===== config.mk =====
export PLATFORM = ihp-sg13g2
export DESIGN_NAME = arbiter4_rr_sync
export DESIGN_NICKNAME = d
export VERILOG_FILES = /design/src/rtl/arbiter4_rr_sync.sv
export SDC_FILE = /design/constraint.sdc
export NUM_CORES = 1
export LEC_CHECK = 0
export BUFFER_PORTS_ARGS = -buffer_cell sg13g2_buf_2
export CORE_MARGIN = 30
export CORE_UTILIZATION = 55
export CTS_BUF_LIST = sg13g2_buf_4
export DETAILED_ROUTE_END_ITERATION = 8
export PLACE_DENSITY = 0.87
export SYNTH_ARGS = -nofsm -noshare
export SYNTH_HDL_FRONTEND = slang
export SYNTH_SLANG_ARGS = --single-unit

===== constraint.sdc =====
create_clock -name clk -period 1.6 [get_ports clk]
set_clock_uncertainty 0.1 [all_clocks]
set_input_delay 0 -clock clk [delete_from_list [all_inputs] [get_ports clk]]
set_output_delay 0 -clock clk [all_outputs]
set_load 0.05 [all_outputs]

===== src/rtl/arbiter4_rr_sync.sv =====
// Four-way round-robin arbiter for four-phase req/ack requesters sharing one upstream req/ack pair.
// Optional input synchronizers are enabled with `define ARB_SYNC_EN.
module arbiter4_rr_sync #(
  parameter int unsigned HOLD_MAX = 255
) (
  input  logic       clk,
  input  logic       rst_n,
  input  logic [3:0] req,
  output logic [3:0] ack,
  output logic       req_out,
  input  logic       ack_in,
  input  logic       err_clr,
  output logic       busy,
  output logic [1:0] grant_id,
  output logic       hold_err,
  output logic       proto_err
);

  localparam int unsigned CntW = $clog2(HOLD_MAX + 1);
  localparam logic [CntW-1:0] HoldMax   = CntW'(HOLD_MAX);
  localparam logic [CntW-1:0] HoldMaxM1 = CntW'(HOLD_MAX - 1);

  typedef enum logic [1:0] {StIdle, StWaitUp, StGrant, StWaitDn} state_e;

  state_e          state_q;
  logic [1:0]      ptr_q;
  logic [CntW-1:0] hold_cnt_q;
  logic            ready_q;
  logic [3:0]      req_s;
  logic            ack_in_s;
  logic            primed;

`ifdef ARB_SYNC_EN
  logic [4:0] sync1_q, sync2_q;
  logic [1:0] prime_q;

  always_ff @(posedge clk or negedge rst_n) begin
    if (!rst_n) begin
      sync1_q <= '0;
      sync2_q <= '0;
      prime_q <= '0;
    end else begin
      sync1_q <= {ack_in, req};
      sync2_q <= sync1_q;
      prime_q <= {prime_q[0], 1'b1};
    end
  end

  assign req_s    = sync2_q[3:0];
  assign ack_in_s = sync2_q[4];
  // Reset zeros in the synchronizer must not be mistaken for a real low ack_in.
  assign primed   = prime_q[1];
`else
  assign req_s    = req;
  assign ack_in_s = ack_in;
  assign primed   = 1'b1;
`endif

  // Lowest index at or after p (cyclically) whose request is high.
  function automatic logic [1:0] rr_pick(input logic [3:0] r, input logic [1:0] p);
    logic [1:0] idx;
    rr_pick = p;
    for (int k = 3; k >= 0; k--) begin
      idx = p + 2'(k);
      if (r[idx]) rr_pick = idx;
    end
  endfunction

  always_ff @(posedge clk or negedge rst_n) begin
    if (!rst_n) begin
      state_q    <= StIdle;
      ptr_q      <= 2'd0;
      hold_cnt_q <= '0;
      ready_q    <= 1'b0;
      ack        <= 4'b0000;
      req_out    <= 1'b0;
      busy       <= 1'b0;
      grant_id   <= 2'd0;
      hold_err   <= 1'b0;
      proto_err  <= 1'b0;
    end else begin
      // A new upstream request needs ack_in seen low first, so no phase is skipped after reset.
      ready_q <= primed & ~ack_in_s;
      if (err_clr) begin
        hold_err  <= 1'b0;
        proto_err <= 1'b0;
      end
      case (state_q)
        StIdle: begin
          if (ready_q && (|req_s)) begin
            grant_id <= rr_pick(req_s, ptr_q);
            req_out  <= 1'b1;
            busy     <= 1'b1;
            state_q  <= StWaitUp;
          end
        end
        StWaitUp: begin
          if (!req_s[grant_id]) proto_err <= 1'b1;
          if (ack_in_s) begin
            ack        <= 4'b0001 << grant_id;
            hold_cnt_q <= '0;
            state_q    <= StGrant;
          end
        end
        StGrant: begin
          if (!req_s[grant_id]) begin
            ack     <= 4'b0000;
            req_out <= 1'b0;
            state_q <= StWaitDn;
          end else begin
            if (hold_cnt_q != HoldMax) hold_cnt_q <= hold_cnt_q + CntW'(1);
            // Fires once, on the edge the count reaches HOLD_MAX, so err_clr can still clear it.
            if (hold_cnt_q == HoldMaxM1) hold_err <= 1'b1;
          end
        end
        StWaitDn: begin
          if (!ack_in_s) begin
            ptr_q   <= grant_id + 2'd1;
            busy    <= 1'b0;
            state_q <= StIdle;
          end
        end
        default: state_q <= StIdle;
      endcase
    end
  end

endmodule


**Word-level counts from Yosys, hierarchy flattened**

Cells that the tools add are included.

- Bitwise logic cells: 1
- Mux-type cells: 38
- Reduce and logical (&&, ||, !) cells: 13
- Shift operators: 1
- Magnitude comparators: 5
- Equality and inequality tests: 11
- $add $sub $neg: 5

Operators with widths:

| kind | count |
|---|---|
| 8-bit two-way mux | 3 |
| 2-bit two-way mux | 8 |
| 8-bit one-hot mux with 2 select lines | 1 |
| 2-bit by 3-bit less-than comparator with 1-bit output, second input constant | 5 |
| 1-bit two-way mux | 15 |
| 2-bit != test, second input constant | 6 |
| 1-bit binary-select mux with 2-bit select | 5 |
| 3-bit AND reduction | 3 |
| 8-bit by 1-bit adder with 8-bit output, second input constant | 1 |
| 8-bit == test, second input constant | 1 |
| 4-bit two-way mux | 2 |
| 8-bit != test, second input constant | 1 |
| 2-bit one-hot mux with 4 select lines | 1 |
| 4-bit one-hot mux with 2 select lines | 1 |
| 4-bit AND reduction | 2 |
| 2-bit nonzero test | 3 |
| 2-bit by 1-bit adder with 2-bit output, second input constant | 2 |
| 2-bit adder, second input constant | 2 |
| 2-bit == test, second input constant | 2 |
| 1-bit one-hot mux with 2 select lines | 2 |
| 2-bit AND reduction | 2 |
| 4-bit OR reduction | 1 |
| 1-bit by 2-bit << shifter with 4-bit output, first input constant | 1 |
| 2-bit by 1-bit == test with 1-bit output, second input constant | 1 |
| other kinds (3) | 3 |

- Bits of input ports: 8
- Bits in registers: 23

**Longest topological paths before layout**

Gate-level depths: netlist of the first run.

- Depth after elaboration: 7
- Mapped depth: 6
- Mapped depth without buffers: 4

**Worst setup path after synthesis of the first run**

No wires, ideal clock.

- Path kind: register -> register
- Start: reg grant_id[1]
- End: reg hold_cnt_q[5]
- Arrival: 1.074 ns
- Slack: 0.303 ns
- Path buffers: 0
- Period minus slack after synthesis: 1.297 ns
- Setup time: 0.123 ns
- Cell stages (with the launch flop): 5
- Data required time: 1.377 ns
- Cell sequence: dfrbpq_1 mux4_1 nand4_1 or3_1 a21oi_1

- Longest elaborated chain between the ends: 4

RTL lines:

| element | line | text |
|---|---|---|
| from (decl) | 14 | `output logic [1:0] grant_id,` |
| from (signal assigned) | 91 | `grant_id <= rr_pick(req_s, ptr_q);` |
| 1-bit binary-select mux with 2-bit select | 106 | `if (!req_s[grant_id]) begin` |
| 1-bit two-way mux (implied by the code) | 106 |  |
| 2-bit != test (no source line) | -- |  |
| 4-bit AND reduction (no source line) | -- |  |
| to (signal assigned) | 111 | `if (hold_cnt_q != HoldMax) hold_cnt_q <= hold_cnt_q + CntW'(1);` |
| to (decl) | 27 | `logic [CntW-1:0] hold_cnt_q;` |

No other way between the ends. The select of a mux whose other input is x is not followed.
A chain may end at the register's enable or synchronous reset.

**Worst setup path in the final report of the first run**

Same ends and word-level chain as after synthesis.

==> results of run 1 <==
## layout by cell type, fill, tap and decap left out, drive strengths merged
| cell type | instances |
|---|---|
| a21oi | 7 |
| xor2 | 2 |
| nand4 | 5 |
| nor3 | 6 |
| and4 | 3 |
| nor4 | 1 |
| dlygate4sd3 | 3 |
| inv | 12 |
| buf | 28 |
| a22oi | 2 |
| nand2b | 10 |
| a21o | 7 |
| or3 | 1 |
| nand3b | 1 |
| dfrbpq | 23 |
| a221oi | 1 |
| and2 | 4 |
| nor2 | 8 |
| nor2b | 4 |
| and3 | 2 |
| mux4 | 1 |
| or4 | 1 |
| nand3 | 6 |
| mux2 | 2 |
| nand2 | 5 |
| o21ai | 12 |
| or2 | 1 |
## worst min-delay path, delay by kind of cell
family                 cells  cell delay [ns]
muxes                      1             0.10
AOI/OAI and AO/OA          1             0.07
buffers and inverters      2             0.13
## per-stage QoR
step / area [um2] / util [%]
2_1_floorplan: 2200 / -
3_3_place_gp: 2340 / 61.6
3_5_place_dp: 2340 / 61.6
4_1_cts: 2470 / 64.9
5_1_grt: 2470 / 64.9
6_report: 2470 / 64.9
## registers in the layout, indices dropped and copies added (netlist names)
name	count
ack	4
busy	1
grant_id	2
hold_cnt_q	8
hold_err	1
proto_err	1
ptr_q	2
ready_q	1
req_out	1
state_q	2
## logic make-up (layout without fill, tap and decap cells)
family | Yosys count | count (layout) | synth area share (%)
buffers and inverters | 15 | 43 | 5.20
XOR/XNOR | 2 | 2 | 1.32
multiplexers | 3 | 3 | 3.47
AND/OR/NAND/NOR | 58 | 58 | 25.2
AO/OA/AOI/OAI | 29 | 29 | 13.5
flip-flops | 23 | 23 | 51.2
## power breakdown
| group | switching [mW] | total [mW] | internal, mW |
|---|---|---|---|
| combinational | 0.406 | 0.671 | 0.265 |
| sequential | 0.114 | 1.15 | 1.04 |
| clock | 0.119 | 0.236 | 0.117 |
| total | 0.639 | 2.06 | 1.42 |
## cell type report
class                           count  area (um2)
Inverter                           11        59.9
Timing Repair Buffer               26         247
Fill cell                         196        1330
Sequential cell                    23        1130
Clock buffer                        5        72.6
Clock inverter                      1        5.44
Multi-Input combinational cell     92         958
## metal layers
| layer | vias to the layer above | part of all wire, % | routed length [um] | global-route usage, % |
|---|---|---|---|---|
| Metal5 | - | 0 | 0 | 0 |
| Metal4 | 0 | 3.1 | 125 | 0 |
| Metal3 | 24 | 36 | 1440 | 5.02 |
| Metal2 | 464 | 61 | 2460 | 10.4 |
| Metal1 | 535 | - | - | - |
## path summary, 6_finish.rpt
| check | startpoint | endpoint | slack, ns | cells after the start |
|---|---|---|---|---|
| max in group asynchronous | rst_n | state_q[1] | 0.81 | 3 |
| min in group asynchronous | rst_n | hold_cnt_q[7] | 0.29 | 2 |
| setup / recovery | grant_id[1] | hold_cnt_q[5] | 0.33 | 4 |
| hold reg to reg | proto_err | proto_err | 0.20 | 2 |
| hold / removal | req[1] | grant_id[0] | 0.05 | 4 |
| setup reg to reg | grant_id[1] | hold_cnt_q[5] | 0.33 | 4 |
## timing repair
item                                   in CTS  in global routing
resized for setup                           0                  0
hold buffers                                3                  0
endpoints found under the hold margin       9                  0
==> impl_metrics.env, run 1 <==
export IMPL_synthTopCellsByArea="dfrbpq_1, o21ai_1, nand2b_1"
export IMPL_cp_cell_sequence="mux4_1 > nand4_1 > o21ai_1 > a21oi_1"
export IMPL_tapCellCount=0
export IMPL_drv_fanout=0
export IMPL_overflow=0
export IMPL_outcome="complete, no violations"
export IMPL_numCtsBuffers=5
export IMPL_die_x_um=123
export IMPL_initial_utilization_pct=57.8
export IMPL_viasPerCell=6.47
export IMPL_yosysMostFrequentCell="dfrbpq_1"
export IMPL_critPathCaptureType="flip-flop"
export IMPL_cp_arrival_ns=1.24
export IMPL_cts_buffer_depth=2
export IMPL_grt_max_degree=9
export IMPL_antenna_cells=0
export IMPL_track_usage_pct=3.69
export IMPL_rsz0062_at_grt="false"
export IMPL_final_cells=158
export IMPL_post_place_ws_ns=0.345
export IMPL_setup_viol_count_final=0
export IMPL_drv_slew=0
export IMPL_post_cts_setup_buffers=0
export IMPL_die_area_um2=15200
export IMPL_syn_to_final_growth_pct=12.3
export IMPL_synth_seq_area_share_pct=51.2
export IMPL_ys_types=32
export IMPL_cap_violations=0
export IMPL_crit_path_max_fanout=7
export IMPL_final_layout_size_suffix_gt1_share_pct=15.8
export IMPL_ys_warn_count=1
export IMPL_coreArea_um2=3800
export IMPL_finalHoldViolations=0
export IMPL_hold_class="in2reg"
export IMPL_synth_seq_cells=23
export IMPL_grt_pass1_wl_mm=6.43
export IMPL_antenna_left=0
export IMPL_cp_data_required_time_ns=1.57
export IMPL_tns_ns=0
export IMPL_clock_sinks=23
export IMPL_power_density_nw_per_um2=833
export IMPL_whs_ns=0.0545
export IMPL_wirelength_mm=4.03
export IMPL_synthesis_nets=138
export IMPL_synth_main_ff_cell="dfrbpq_1"
export IMPL_cp_start_kind="flip-flop"
export IMPL_min_period_ns=1.27
export IMPL_synth_cells=130
export IMPL_hpwl_mm=3.16
export IMPL_root_buffer="buf_4"
export IMPL_syn_area_um2=2200
export IMPL_peakVddDrop_mv=7.45
export IMPL_cpLargestDelayFamily="multiplexers"
export IMPL_slowest_stage="mux4_1"
export IMPL_cts_tree="built"
export IMPL_die_h_um=123
export IMPL_synth_top_area_cell="dfrbpq_1"
export IMPL_synth_top_area_share_pct=51.2
export IMPL_grt_pass1_vias=1015
export IMPL_critical_path_class="reg2reg"
export IMPL_nets=167
export IMPL_clock_fmax_ghz=0.786
export IMPL_clk_latency_ns=0.19
export IMPL_ios=18
export IMPL_dp_cells=149
export IMPL_avgSynthCellArea_um2=16.9
export IMPL_io_buffers=17
export IMPL_drt_pass1_iter_count=4
export IMPL_antenna_found_initial=0
export IMPL_drc_errors=0
export IMPL_relSlewSlack_pct=90.2
export IMPL_crit_path_max_incr_delay_ns=0.30
export IMPL_gp_congestion=0.495
export IMPL_finalCritPeriodShare_pct=79.6
export IMPL_cp_buffers_inverters=0
export IMPL_vias=1023
export IMPL_power_total_mw=2.06
export IMPL_netlist_top_cells_count="dfrbpq_1, o21ai_1, inv_1"
export IMPL_path_clk_slew_ns=0.04
export IMPL_wire_per_inst_um=25.5
export IMPL_ctsHtreeMaxLevel=2
export IMPL_initialDrtViolationCount=63
export IMPL_fin_ws_ns=0.327
export IMPL_p_leak_nw=94.1
export IMPL_rows=16
export IMPL_tightest_slew_ns=0.245
No activity file was read; power rests on OpenSTA's default activity.
==> run 2: changes to the inputs <==
==> constraint.sdc (replaced) <==
create_clock -name clk -period 1.3 [get_ports clk]
set_clock_uncertainty 0.1 [all_clocks]
set_input_delay 0 -clock clk [delete_from_list [all_inputs] [get_ports clk]]
set_output_delay 0 -clock clk [all_outputs]
set_load 0.05 [all_outputs]
==> run 2 against run 1 <==
Against the previous run: global-route usage increased by 0.19 points; combinational power increased by 26%; core utilization increased by 0.14 points; design area increased by 0.22%; sequential share of layout area decreased by 0.10 points.
==> impl_metrics.env, run 2 (synthesized netlist as in run 1, its figures left out) <==
export IMPL_whs_ns=0.0642
export IMPL_relSlewSlack_pct=88.9
export IMPL_io_buffers=17
export IMPL_syn_to_final_growth_pct=12.5
export IMPL_initial_utilization_pct=57.8
export IMPL_largest_reg_flops=8
export IMPL_die_h_um=123
export IMPL_crit_path_max_incr_delay_ns=0.29
export IMPL_place_area_um2=2360
export IMPL_wirelength_mm=4.21
export IMPL_die_area_um2=15200
export IMPL_grt_pass1_wl_mm=6.72
export IMPL_grt_max_degree=9
export IMPL_min_period_ns=1.16
export IMPL_power_total_mw=2.54
export IMPL_gp_congestion=0.497
export IMPL_regMostFlops="hold_cnt_q"
export IMPL_power_density_nw_per_um2=1030
export IMPL_ctsHtreeMaxLevel=2
export IMPL_track_usage_pct=3.88
export IMPL_coreArea_um2=3800
export IMPL_rows=16
export IMPL_drc_errors=0
export IMPL_critical_path_class="reg2reg"
export IMPL_crit_path_max_fanout=6
export IMPL_cts_tree="built"
export IMPL_reg_top3="hold_cnt_q: 8 flops, ack: 4 flops"
export IMPL_viasPerCell=6.59
export IMPL_root_buffer="buf_4"
export IMPL_post_cts_setup_buffers=0
export IMPL_final_cell_mix="dfrbpq_1, buf_2, inv_1, o21ai_1, nand2b_1"
export IMPL_initialDrtViolationCount=105
export IMPL_cp_start_kind="flip-flop"
export IMPL_cp_arrival_ns=1.13
export IMPL_cts_buffer_depth=2
export IMPL_cp_cell_sequence="mux4_1 > and2_1 > and4_1 > o21ai_1"
export IMPL_outcome="complete, no violations"
export IMPL_grt_pass1_vias=1035
export IMPL_cts_resized=0
export IMPL_antenna_left=0
export IMPL_die_x_um=123
export IMPL_dp_cells=152
export IMPL_overflow=0
export IMPL_p_leak_nw=96.0
export IMPL_peakVddDrop_mv=5.84
export IMPL_critPathCaptureType="flip-flop"
export IMPL_clock_sinks=23
export IMPL_cp_data_required_time_ns=1.27
export IMPL_rsz0062_at_grt="false"
export IMPL_final_layout_size_suffix_gt1_share_pct=15.6
export IMPL_cap_violations=0
export IMPL_antenna_cells=0
export IMPL_slowest_stage="mux4_1"
export IMPL_final_common_cell="dfrbpq_1"
export IMPL_hold_class="in2reg"
export IMPL_holdBufCountCts=2
export IMPL_nets=169
export IMPL_fin_area_um2=2470
export IMPL_drv_slew=0
export IMPL_drt_pass1_iter_count=4
export IMPL_tns_ns=0
export IMPL_tightest_slew_ns=0.278
export IMPL_numCtsBuffers=5
export IMPL_clk_latency_ns=0.19
export IMPL_finalHoldViolations=0
export IMPL_ios=18
export IMPL_setup_viol_count_final=0
export IMPL_hpwl_mm=3.32
export IMPL_final_cells=160
export IMPL_wire_per_inst_um=26.3
export IMPL_finalCritPeriodShare_pct=89.2
export IMPL_clock_fmax_ghz=0.862
export IMPL_path_clk_slew_ns=0.04
export IMPL_drv_fanout=0
export IMPL_vias=1055
export IMPL_tapCellCount=0
export IMPL_antenna_found_initial=0
run 2: changes by cell type in the layout (fill, tap and decap cells not counted):
cell,change
buf_1,+3
dlygate4sd3_1,-1
run 2: critical path: cells and delay by family (launching register included):
| family | cells | cell delay [ns] |
|---|---|---|
| and+or+nand+nor | 2 | 0.40 |
| muxes | 1 | 0.29 |
| DFF | 1 | 0.19 |
| AOI/OAI and AO/OA | 1 | 0.06 |
run 2: final timing paths:
check / startpoint / slack (ns) / to / depth (start not counted)
worst max-delay path: grant_id[1] / 0.14 / hold_cnt_q[2] / 4
worst min-delay path: req[1] / 0.06 / grant_id[0] / 4
max in group asynchronous: rst_n / 0.97 / hold_cnt_q[4] / 2
worst min register to register: hold_cnt_q[7] / 0.20 / hold_cnt_q[7] / 2
worst max register to register: grant_id[1] / 0.14 / hold_cnt_q[2] / 4
min in group asynchronous: rst_n / 0.07 / busy / 2
run 2: power by group:
part / internal, mW / total [mW] / switching [mW]
Clock: 0.144 / 0.291 / 0.147
Sequential: 1.27 / 1.41 / 0.134
Combinational: 0.329 / 0.845 / 0.516
run 2: per-layer routing:
layer | up-vias | GRT usage, % | wire length [um]
Metal1 | 537 | - | -
Metal2 | 477 | 11.0 | 2480
Metal3 | 41 | 5.18 | 1520
Metal4 | 0 | 0 | 210
Metal5 | - | 0 | 0
run 2: final cells by class:
class | instances | area [um2]
fill | 191 | 1330
sequential | 23 | 1130
multi-input combinational | 92 | 958
timing repair buffer | 28 | 252
clock buffer | 5 | 72.6
inverter | 11 | 59.9
clock inverter | 1 | 5.44
run 2: metrics by stage:
stage / utilization (%) / setup slack [ns]
after floorplan: - / 0.00303
after global placement: 62.2 / 0.197
after detailed placement: 62.2 / 0.160
after CTS: 65.1 / 0.144
after global routing: 65.1 / 0.0818
final: 65.1 / 0.140
==> run 3: changes to the inputs <==
--- a/config.mk
+++ b/config.mk
@@ -6,11 +6,11 @@
 export NUM_CORES = 1
 export LEC_CHECK = 0
 export BUFFER_PORTS_ARGS = -buffer_cell sg13g2_buf_2
-export CORE_MARGIN = 30
-export CORE_UTILIZATION = 55
-export CTS_BUF_LIST = sg13g2_buf_4
+export CORE_MARGIN = 20
+export CORE_UTILIZATION = 52
+export CTS_BUF_LIST = sg13g2_buf_8
 export DETAILED_ROUTE_END_ITERATION = 8
-export PLACE_DENSITY = 0.87
+export PLACE_DENSITY = 0.86
 export SYNTH_ARGS = -nofsm -noshare
 export SYNTH_HDL_FRONTEND = slang
 export SYNTH_SLANG_ARGS = --single-unit
==> constraint.sdc (replaced) <==
create_clock -name clk -period 1.06 [get_ports clk]
set_clock_uncertainty 0.1 [all_clocks]
set_input_delay 0 -clock clk [delete_from_list [all_inputs] [get_ports clk]]
set_output_delay 0 -clock clk [all_outputs]
set_load 0.05 [all_outputs]
==> run 3 against run 2 <==
Against the previous run: the flow now finishes with violations (setup timing); maximum frequency increased by 8.3%; non-clock buffer count increased by 17; global-route usage increased by 1.3 points; via count increased by 4.5%; routed wire length decreased by 5.0%; register-to-register slack got worse by 0.15 ns; sequential share of layout area decreased by 3.5 points; largest cell class unchanged; largest power group unchanged.
==> impl_metrics.env, run 3 (synthesized netlist as in run 1, its figures left out) <==
export IMPL_outcome="finished with violations"
export IMPL_failed_checks="setup timing"
export IMPL_die_area_um2=11000
export IMPL_clock_fmax_ghz=0.933
export IMPL_tapCellCount=0
export IMPL_cts_tree="built"
export IMPL_antenna_left=0
export IMPL_p_switching_mw=1.02
export IMPL_pwr_share_clk_pct=16.8
export IMPL_finalCritPeriodShare_pct=101
export IMPL_drt_pass1_iter_count=4
export IMPL_nets=186
export IMPL_viasPerCell=6.20
export IMPL_power_frac_comb_pct=33.2
export IMPL_tightest_slew_ns=0.231
export IMPL_syn_to_final_growth_pct=22.4
export IMPL_rsz0062_at_grt="true"
export IMPL_root_buffer="buf_8"
export IMPL_final_common_cell="buf_1"
export IMPL_drv_slew=0
export IMPL_initialDrtViolationCount=42
export IMPL_grt_pass1_vias=1085
export IMPL_post_place_ws_ns=-0.0428
export IMPL_overflow=0
export IMPL_crit_end="hold_cnt_q[5]"
export IMPL_finalHoldViolations=0
export IMPL_coreArea_um2=3920
export IMPL_switching_share_pct=29.8
export IMPL_whs_ns=0.112
export IMPL_antenna_cells=0
export IMPL_grt_pass1_wl_mm=6.26
export IMPL_p_int_mw=2.40
export IMPL_reg2reg_to="hold_cnt_q[5]"
export IMPL_wire_per_inst_um=22.4
export IMPL_crit_path_max_fanout=5
export IMPL_wirelength_mm=4.00
export IMPL_antenna_found_initial=0
export IMPL_clock_sinks=23
export IMPL_ff2ff_setup_slack_ns=-0.01
export IMPL_numCtsBuffers=5
export IMPL_r2r_cells=4
export IMPL_critPathLaunch="grant_id[1]"
export IMPL_initial_utilization_pct=56.1
export IMPL_final_cells=178
export IMPL_cap_violations=0
export IMPL_peakVddDrop_mv=9.10
export IMPL_critical_path_class="reg2reg"
export IMPL_fin_area_um2=2690
export IMPL_vias=1103
export IMPL_final_cell_mix="buf_1, dfrbpq_1, buf_2"
export IMPL_power_density_nw_per_um2=1270
export IMPL_relSlewSlack_pct=90.8
export IMPL_rows=16
export IMPL_cp_data_required_time_ns=0.98
export IMPL_regMostFlops="hold_cnt_q"
export IMPL_reg2reg_from="grant_id[1]"
export IMPL_clk_latency_ns=0.14
export IMPL_drc_errors=0
export IMPL_track_usage_pct=5.20
export IMPL_critPathCaptureType="flip-flop"
export IMPL_p_leak_nw=92.6
export IMPL_reg_top3="hold_cnt_q: 8 flops, ack: 4 flops"
export IMPL_fin_ws_ns=-0.0116
export IMPL_drv_fanout=0
export IMPL_hold_class="in2reg"
export IMPL_setup_viol_count_final=2
export IMPL_tns_ns=-0.0185
export IMPL_io_buffers=17
export IMPL_cts_buffer_depth=2
export IMPL_hpwl_mm=2.99
export IMPL_min_period_ns=1.07
export IMPL_grt_max_degree=9
export IMPL_final_layout_size_suffix_gt1_share_pct=20.2
export IMPL_gp_congestion=0.518
export IMPL_cp_arrival_ns=0.99
export IMPL_dp_cells=162
export IMPL_place_area_um2=2450
export IMPL_ios=18
export IMPL_largest_reg_flops=8
export IMPL_pwr_share_seq_pct=50.0
export IMPL_die_x_um=105
export IMPL_ctsHtreeMaxLevel=2
export IMPL_path_clk_slew_ns=0.03
export IMPL_cp_start_kind="flip-flop"
export IMPL_die_h_um=105
run 3: worst min path at each step:
stage | startpoint | to | slack [ns] | cells past startpoint
5_1_grt | req[1] | grant_id[0] | 0.12 | 4
3_3_place_gp | ack_in | ready_q | 0.09 | 2
6_report | req[1] | grant_id[0] | 0.11 | 4
3_5_place_dp | ack_in | ready_q | 0.09 | 2
2_1_floorplan | ack_in | ready_q | -0.03 | 1
4_1_cts | req[1] | grant_id[0] | 0.10 | 4
run 3: stage by stage:
step / power (mW) / util (%)
finish: 3.41 / 68.7
global route: 3.55 / 68.7
CTS: 3.42 / 68.4
detailed placement: 2.80 / 62.5
global placement: 2.76 / 62.5
floorplan: 2.51 / -
run 3: power groups by stage:
| stage | Clock, mW | Sequential [mW] | Combinational (mW) |
|---|---|---|---|
| after floorplan | 0 | 1.96 | 0.557 |
| after global placement | 0 | 1.70 | 1.06 |
| after detailed placement | 0 | 1.72 | 1.09 |
| after CTS | 0.583 | 1.71 | 1.13 |
| after global routing | 0.613 | 1.73 | 1.21 |
| final | 0.572 | 1.71 | 1.13 |
run 3: final cells by class:
type | instances | area, um2
clock buffer | 5 | 118
clock inverter | 2 | 10.9
timing repair buffer | 45 | 396
sequential | 23 | 1130
inverter | 11 | 59.9
fill | 191 | 1230
multi-input combinational | 92 | 976
run 3: layer usage:
metal	vias up	global-route usage, %	wire length, um	part of all wire (%)
Metal1	570	-	-	-
Metal2	497	13.7	2210	55
Metal3	36	7.80	1630	41
Metal4	0	0.0900	151	3.8
Metal5	-	0	0	0
run 3: what timing repair did:
| item | in CTS | in global routing |
|---|---|---|
| pin swaps | 2 | 6 |
| setup buffers | 5 | 1 |
| endpoints found under the setup margin | 11 | 12 |
| hold endpoints to repair | 8 | 0 |
| resized for setup | 4 | 2 |
| hold buffers | 3 | 0 |
run 3: critical path: stages (launching register included):
cell and delay (ns):
dfrbpq_2 0.19, mux4_1 0.25, nand4_1 0.17, or3_1 0.18
a21oi_2 0.06
